<file path="src/rtl/bp_pkg.sv">
// Shared types and constants for the branch predictor: the 2-bit direction
// counter encoding and the per-entry bookkeeping state.
package bp_pkg;

    // Direction counter; bit 1 set means "predict taken"
    typedef enum logic [1:0] {
        CTR_STRONG_NT = 2'b00,
        CTR_WEAK_NT   = 2'b01,
        CTR_WEAK_T    = 2'b10,
        CTR_STRONG_T  = 2'b11
    } bp_ctr_e;

    // Counter value every entry returns to on reset
    localparam bp_ctr_e CTR_RESET = CTR_WEAK_NT;

    // Counter value given to a freshly allocated entry
    localparam bp_ctr_e CTR_ALLOC = CTR_WEAK_T;

    // Per-entry state whose width does not depend on the module parameters.
    // The tag and target widths follow DATA_WIDTH/ENTRIES, so those fields
    // live in parallel arrays inside branch_predictor, indexed the same way.
    typedef struct packed {
        logic    valid;
        bp_ctr_e ctr;
    } bp_entry_t;

endpackage

</file>
<file path="src/rtl/bp_sat_counter.sv">
// 2-bit saturating counter next-state: moves one step toward strong-taken
// on a taken outcome and toward strong-not-taken otherwise, holding at
// either end.
module bp_sat_counter
    import bp_pkg::*;
(
    input  bp_ctr_e i_ctr,
    input  logic    i_taken,
    output bp_ctr_e o_ctr
);

    // Step the counter one state in the resolved direction, saturating
    always_comb begin
        o_ctr = i_ctr;
        case (i_ctr)
            CTR_STRONG_NT: o_ctr = i_taken ? CTR_WEAK_NT  : CTR_STRONG_NT;
            CTR_WEAK_NT:   o_ctr = i_taken ? CTR_WEAK_T   : CTR_STRONG_NT;
            CTR_WEAK_T:    o_ctr = i_taken ? CTR_STRONG_T : CTR_WEAK_NT;
            CTR_STRONG_T:  o_ctr = i_taken ? CTR_STRONG_T : CTR_WEAK_T;
            default:       o_ctr = CTR_RESET;
        endcase
    end

endmodule

</file>
<file path="src/rtl/branch_predictor.sv">
// Direct-mapped branch target buffer with 2-bit direction counters.
// Lookup is combinational on PC; the execute stage trains the table on the
// clock edge where upd_valid is high. Reset (rst) is asynchronous, active-low.
// Optional feature: define BP_STATS_EN to add the 32-bit stat_branches and
// stat_mispredicts counters.
module branch_predictor
    import bp_pkg::*;
#(
    parameter int DATA_WIDTH = 32,
    parameter int ENTRIES    = 16
) (
    input  logic                  clk,
    input  logic                  rst,
    input  logic [DATA_WIDTH-1:0] PC,
    output logic                  predict_taken,
    output logic [DATA_WIDTH-1:0] branch_target,
    input  logic                  upd_valid,
    input  logic [DATA_WIDTH-1:0] upd_PC,
    input  logic                  upd_taken,
    input  logic [DATA_WIDTH-1:0] upd_target,
    input  logic                  upd_mispredict
`ifdef BP_STATS_EN
    ,
    output logic [31:0]           stat_branches,
    output logic [31:0]           stat_mispredicts
`endif
);

    localparam int IDX_W = $clog2(ENTRIES);
    localparam int TAG_W = DATA_WIDTH - IDX_W - 2;

    // Table kept as plain registers so the asynchronous reset clears it at once
    bp_entry_t               r_state  [ENTRIES];
    logic [TAG_W-1:0]        r_tag    [ENTRIES];
    logic [DATA_WIDTH-1:0]   r_target [ENTRIES];

    logic [IDX_W-1:0]        w_lkIdx;
    logic [TAG_W-1:0]        w_lkTag;
    logic                    w_lkHit;

    logic [IDX_W-1:0]        w_updIdx;
    logic [TAG_W-1:0]        w_updTag;
    logic                    w_updHit;
    bp_ctr_e                 w_nextCtr;

    // Instruction addresses are word aligned, so the low two bits never
    // take part in indexing or tagging
    logic                    w_unusedLowBits;
    assign w_unusedLowBits = ^{PC[1:0], upd_PC[1:0]};

    assign w_lkIdx  = PC[IDX_W+1:2];
    assign w_lkTag  = PC[DATA_WIDTH-1:IDX_W+2];
    assign w_lkHit  = r_state[w_lkIdx].valid && (r_tag[w_lkIdx] == w_lkTag);

    assign w_updIdx = upd_PC[IDX_W+1:2];
    assign w_updTag = upd_PC[DATA_WIDTH-1:IDX_W+2];
    assign w_updHit = r_state[w_updIdx].valid && (r_tag[w_updIdx] == w_updTag);

    // Lookup reads the registered table, so a same-cycle update to the same
    // index is only seen from the following cycle
    assign predict_taken = w_lkHit && r_state[w_lkIdx].ctr[1];
    assign branch_target = w_lkHit ? r_target[w_lkIdx] : '0;

    bp_sat_counter u_satCounter (
        .i_ctr   (r_state[w_updIdx].ctr),
        .i_taken (upd_taken),
        .o_ctr   (w_nextCtr)
    );

    // Train the table: update on hit, allocate on a taken miss, ignore a not-taken miss
    always_ff @(posedge clk or negedge rst) begin
        if (!rst) begin
            for (int i = 0; i < ENTRIES; i++) begin
                r_state[i]  <= '{valid: 1'b0, ctr: CTR_RESET};
                r_tag[i]    <= '0;
                r_target[i] <= '0;
            end
        end else if (upd_valid) begin
            if (w_updHit) begin
                r_state[w_updIdx].ctr <= w_nextCtr;
                if (upd_taken) begin
                    r_target[w_updIdx] <= upd_target;
                end
            end else if (upd_taken) begin
                r_state[w_updIdx]  <= '{valid: 1'b1, ctr: CTR_ALLOC};
                r_tag[w_updIdx]    <= w_updTag;
                r_target[w_updIdx] <= upd_target;
            end
        end
    end

`ifdef BP_STATS_EN
    logic [31:0] r_statBranches;
    logic [31:0] r_statMispredicts;

    // Count resolved branches and flagged mispredicts; both wrap naturally
    always_ff @(posedge clk or negedge rst) begin
        if (!rst) begin
            r_statBranches    <= '0;
            r_statMispredicts <= '0;
        end else if (upd_valid) begin
            r_statBranches <= r_statBranches + 32'd1;
            if (upd_mispredict) begin
                r_statMispredicts <= r_statMispredicts + 32'd1;
            end
        end
    end

    assign stat_branches    = r_statBranches;
    assign stat_mispredicts = r_statMispredicts;
`else
    // The mispredict flag only feeds the statistics counters
    logic w_unusedMispredict;
    assign w_unusedMispredict = upd_mispredict;
`endif

endmodule
</file>
<file path="config.mk">
export PLATFORM = ihp-sg13g2
export DESIGN_NAME = branch_predictor
export DESIGN_NICKNAME = d
export VERILOG_FILES = /design/src/rtl/bp_pkg.sv /design/src/rtl/bp_sat_counter.sv /design/src/rtl/branch_predictor.sv
export SDC_FILE = /design/constraint.sdc
export NUM_CORES = 1
export LEC_CHECK = 0
export BUFFER_PORTS_ARGS = -buffer_cell sg13g2_buf_2
export CAP_MARGIN = 20
export CORE_ASPECT_RATIO = 1.2
export CORE_MARGIN = 25
export CORE_UTILIZATION = 50
export CTS_BUF_LIST = sg13g2_buf_2
export CTS_CLUSTER_SIZE = 5
export DETAILED_ROUTE_END_ITERATION = 8
export PLACE_DENSITY = 0.69
export SETUP_SLACK_MARGIN = 0.3
export SLEW_MARGIN = 20
export SYNTH_ARGS = -nofsm -noshare
export SYNTH_HDL_FRONTEND = slang
export SYNTH_SLANG_ARGS = --single-unit
</file>
<file path="constraint.sdc">
create_clock -name clk -period 2.4 [get_ports clk]
set_clock_uncertainty 0.1 [all_clocks]
set_input_delay 0 -clock clk [delete_from_list [all_inputs] [get_ports clk]]
set_output_delay 0 -clock clk [all_outputs]
set_load 0.005 [all_outputs]
</file>
==> summary.txt <==
Route
  • Post-Route WL: 203.9 mm
  • WL per Instance: 46.25 um
  • WL Metal4: 7.132 mm
  • Vias per cell: 7.477
  • DRT Metal2 WL: 111.4 mm
  • DRC errors left: 0
  • DR WL Metal3: 85.27 mm
  • Drt pass-1 iters: 7
  • Vias: 32.96k
  • ANT nets after route: 0
  • Initial DRC count: 2162

Clocking
  • Clk Latency, worst-skew pair: 0.81 ns
  • CTS Buffer Depth: 4
  • CTS root buf: buf_2
  • CTS Buf Count: 273
  • CTS tree: done
  • Clock-pin slew on the worst setup and hold paths: 0.07 ns
  • Clock sinks: 976
  • CTS HTree Levels: 5

STA
  • Final hold slack: 0.07374 ns
  • Final period utilization: 135.9%
  • Tmin final: 3.263 ns
  • Setup violations, final: 146
  • Final Hold Fails: 0
  • Max-fanout violation count: 1
  • Highest Clock Rate: 0.3065 GHz
  • Slew Limit Fails: 0
  • Max-Slew Margin vs Limit: 80.57%
  • Final setup margin: -0.8626 ns
  • Setup TNS: -29.16 ns
  • Least-Margin Pin Slew: 0.4872 ns
  • RSZ-0062 raised after global routing: true

Yosys
  • Mapped Nets: 3330
  • Synthesized cell area: 0.09108 sq mm
  • Synth top area share: 52.50%
  • Synth Flop Type: dfrbpq_1
  • Most frequent cells after synthesis: mux2_1, dfrbpq_1, mux4_1, buf_1, buf_2
  • Sequential fraction of the synthesis area: 52.50%
  • Synth cell types: 33
  • Mean Syn Cell Area: 28.21 sq um
  • Synth warn: 1
  • Top post-synthesis cells by area: dfrbpq_1, mux2_1, mux4_1
  • Cell type with the highest aggregate area in the netlist: dfrbpq_1
  • Top-count cell post-synth: mux2_1
  • Number of synthesized register bits: 976
  • Syn Inst Count: 3229

Global route
  • Largest net degree at the start of global routing: 17
  • First-pass GRT wire length: 294.4 mm
  • Grt total ovfl: 0
  • Via count of the first global-routing pass: 34.74k
  • Antenna violations before repair: 3
  • Global Route Usage Sum: 11.23%

Outcome
  • Failing checks: max-fanout violations, negative setup slack
  • Outcome: complete, but fails checks

Power and ir drop
  • Internal power: 0.03220 W
  • Net Sw Frac: 19.54%
  • Sequential power share: 68.5%
  • VDD IR max: 5448 uV
  • Clock share of power: 16.5%
  • Logic pwr share: 15.1%
  • Lkg Pwr: 5659 nW
  • Pwr/cell area: 386.2 mW/mm^2
  • P_sw: 0.007824 W

Final layout
  • Area Overhead vs Synth: 13.82%
  • Layout fillers: 8586
  • Fraction of layout cells with a size suffix above 1: 18.36%
  • Layout Nets: 4392

Worst setup path
  • Worst Path Arrival: 3.16 ns
  • Max incr delay on CP: 0.25 ns
  • Worst EP required: 2.30 ns
  • CP max-delay cell: nand4_1
  • CP Cell Sequence: mux4_1 > nor2b_1 > a21oi_1 > o21ai_1 > buf_2 > xnor2_1 > nand4_1 > buf_2 > nor4_2 > buf_2 > nand4_1 > buf_8 > buf_1 > buf_8 > nor2b_2 > buf_2
  • Crit-path max FO: 7
  • Critical path class: reg -> out
  • CP startpoint kind: flip-flop
  • Most common cell on crit path: buf_2
  • Worst Setup End Kind: output pin

Floorplan
  • Io pins: 134
  • Starting Density: 50.38%
  • Die width: 439.6 um
  • Tapcell Cnt: 0
  • Chip height: 517.5 um
  • Core region area: 0.1808 sq mm
  • Die ar.: 0.2275 sq mm
  • Row count: 123

Placement
  • RD Place Congestion: 0.4827
  • Port buffer count: 128
  • Post-detail-place hpwl: 150.4 mm

Worst hold path
  • Hold crit path type: in -> reg

Job
  • Maximum Capacitance Violations: 0
sequential cells by signal, indices dropped and copies added, names as in the netlist:
signal    count
r_state      48
r_target    512
r_tag       416
power by group through the flow:
stage	sequential [W]	combinational (W)	clock [W]
after CTS	0.0274	0.00595	0.00648
after global placement	0.0276	0.00558	0
final	0.0274	0.00603	0.00660
after detailed placement	0.0277	0.00570	0
after global routing	0.0276	0.00641	0.00723
after floorplan	0.0271	0.00427	0
placed cells by master, fill, tap and decap left out, types with 13 or more instances in the layout:
cell,instances
a21oi_1,26
inv_2,20
dlygate4sd3_1,167
and2_1,25
nor3_1,19
dfrbpq_2,19
nand4_1,13
buf_2,527
xor2_1,18
buf_1,526
buf_4,35
mux4_1,393
buf_16,41
nor2b_2,20
nand2b_1,26
a22oi_1,45
o21ai_1,20
inv_1,117
buf_8,131
nor2_1,56
dfrbpq_1,957
xnor2_1,37
nand3_1,24
mux2_1,1035
or2_1,15
nand2_1,27
nor2b_1,26
layer usage:
layer   share of wire, %  track usage, %
Metal2                55           28.99
Metal3                42           16.84
Metal4               3.5          0.3565
Metal5             0.043               0
final timing paths:
kind                            cells past startpoint           endpoint   startpoint  slack (ns)
worst max-delay path                               16  branch_target[28]   r_tag[392]       -0.86
worst min-delay path                                7        r_state[37]    upd_PC[4]        0.07
worst max register to register                     15         r_tag[358]   r_tag[275]       -0.06
worst min register to register                      1        r_state[17]  r_state[17]        0.21
max in group asynchronous                           7      r_target[391]          rst        1.01
min in group asynchronous                           4          r_tag[58]          rst        0.41
through the flow:
stage | std cells | power, W | cell area (sq um) | util, % | worst slack, ns
after floorplan | 3229 | 0.03137 | 91080 | - | 0.4464
after global placement | 3781 | 0.03314 | 96360 | 53.31 | -0.5913
after detailed placement | 3781 | 0.03341 | 96360 | 53.31 | -0.5576
after CTS | 4348 | 0.03980 | 102600 | 56.76 | -0.9995
after global routing | 4406 | 0.04122 | 103700 | 57.34 | -1.312
final | 4408 | 0.04003 | 103700 | 57.35 | -0.8626
logic make-up after synthesis:
group,share of synthesized area (%)
XOR/XNOR,0.8765
AO/OA/AOI/OAI,1.106
buffers and inverters,5.650
flip-flops,52.50
multiplexers,37.06
AND/OR/NAND/NOR,2.811
timing repair:
action,CTS,global route
endpoints found under the hold margin,1157,69
hold buffers,136,31
pin swaps,25,12
setup buffers,41,27
endpoints found under the setup margin,497,540
gates resized for setup,58,52
worst max-delay path: cells and delay by family (launching register included):
family / cells / cell delay (ns)
compound gates: 2 / 0.16
simple gates: 5 / 0.79
buf+inv: 7 / 0.90
flops: 1 / 0.22
xor+xnor: 1 / 0.11
mux: 1 / 0.17
layout make-up:
cell class / instances / area [sq um] / share of cell area [%]
multi-input combinational: 1865 / 38230 / 36.88
antenna: 2 / 10.89 / 0.01050
clock buffer: 273 / 2477 / 2.389
inverter: 21 / 117.9 / 0.1138
timing repair buffer: 1154 / 14310 / 13.80
clock inverter: 117 / 675.0 / 0.6511
sequential: 976 / 47850 / 46.15
Note: power is estimated with default switching activity, not from simulation.
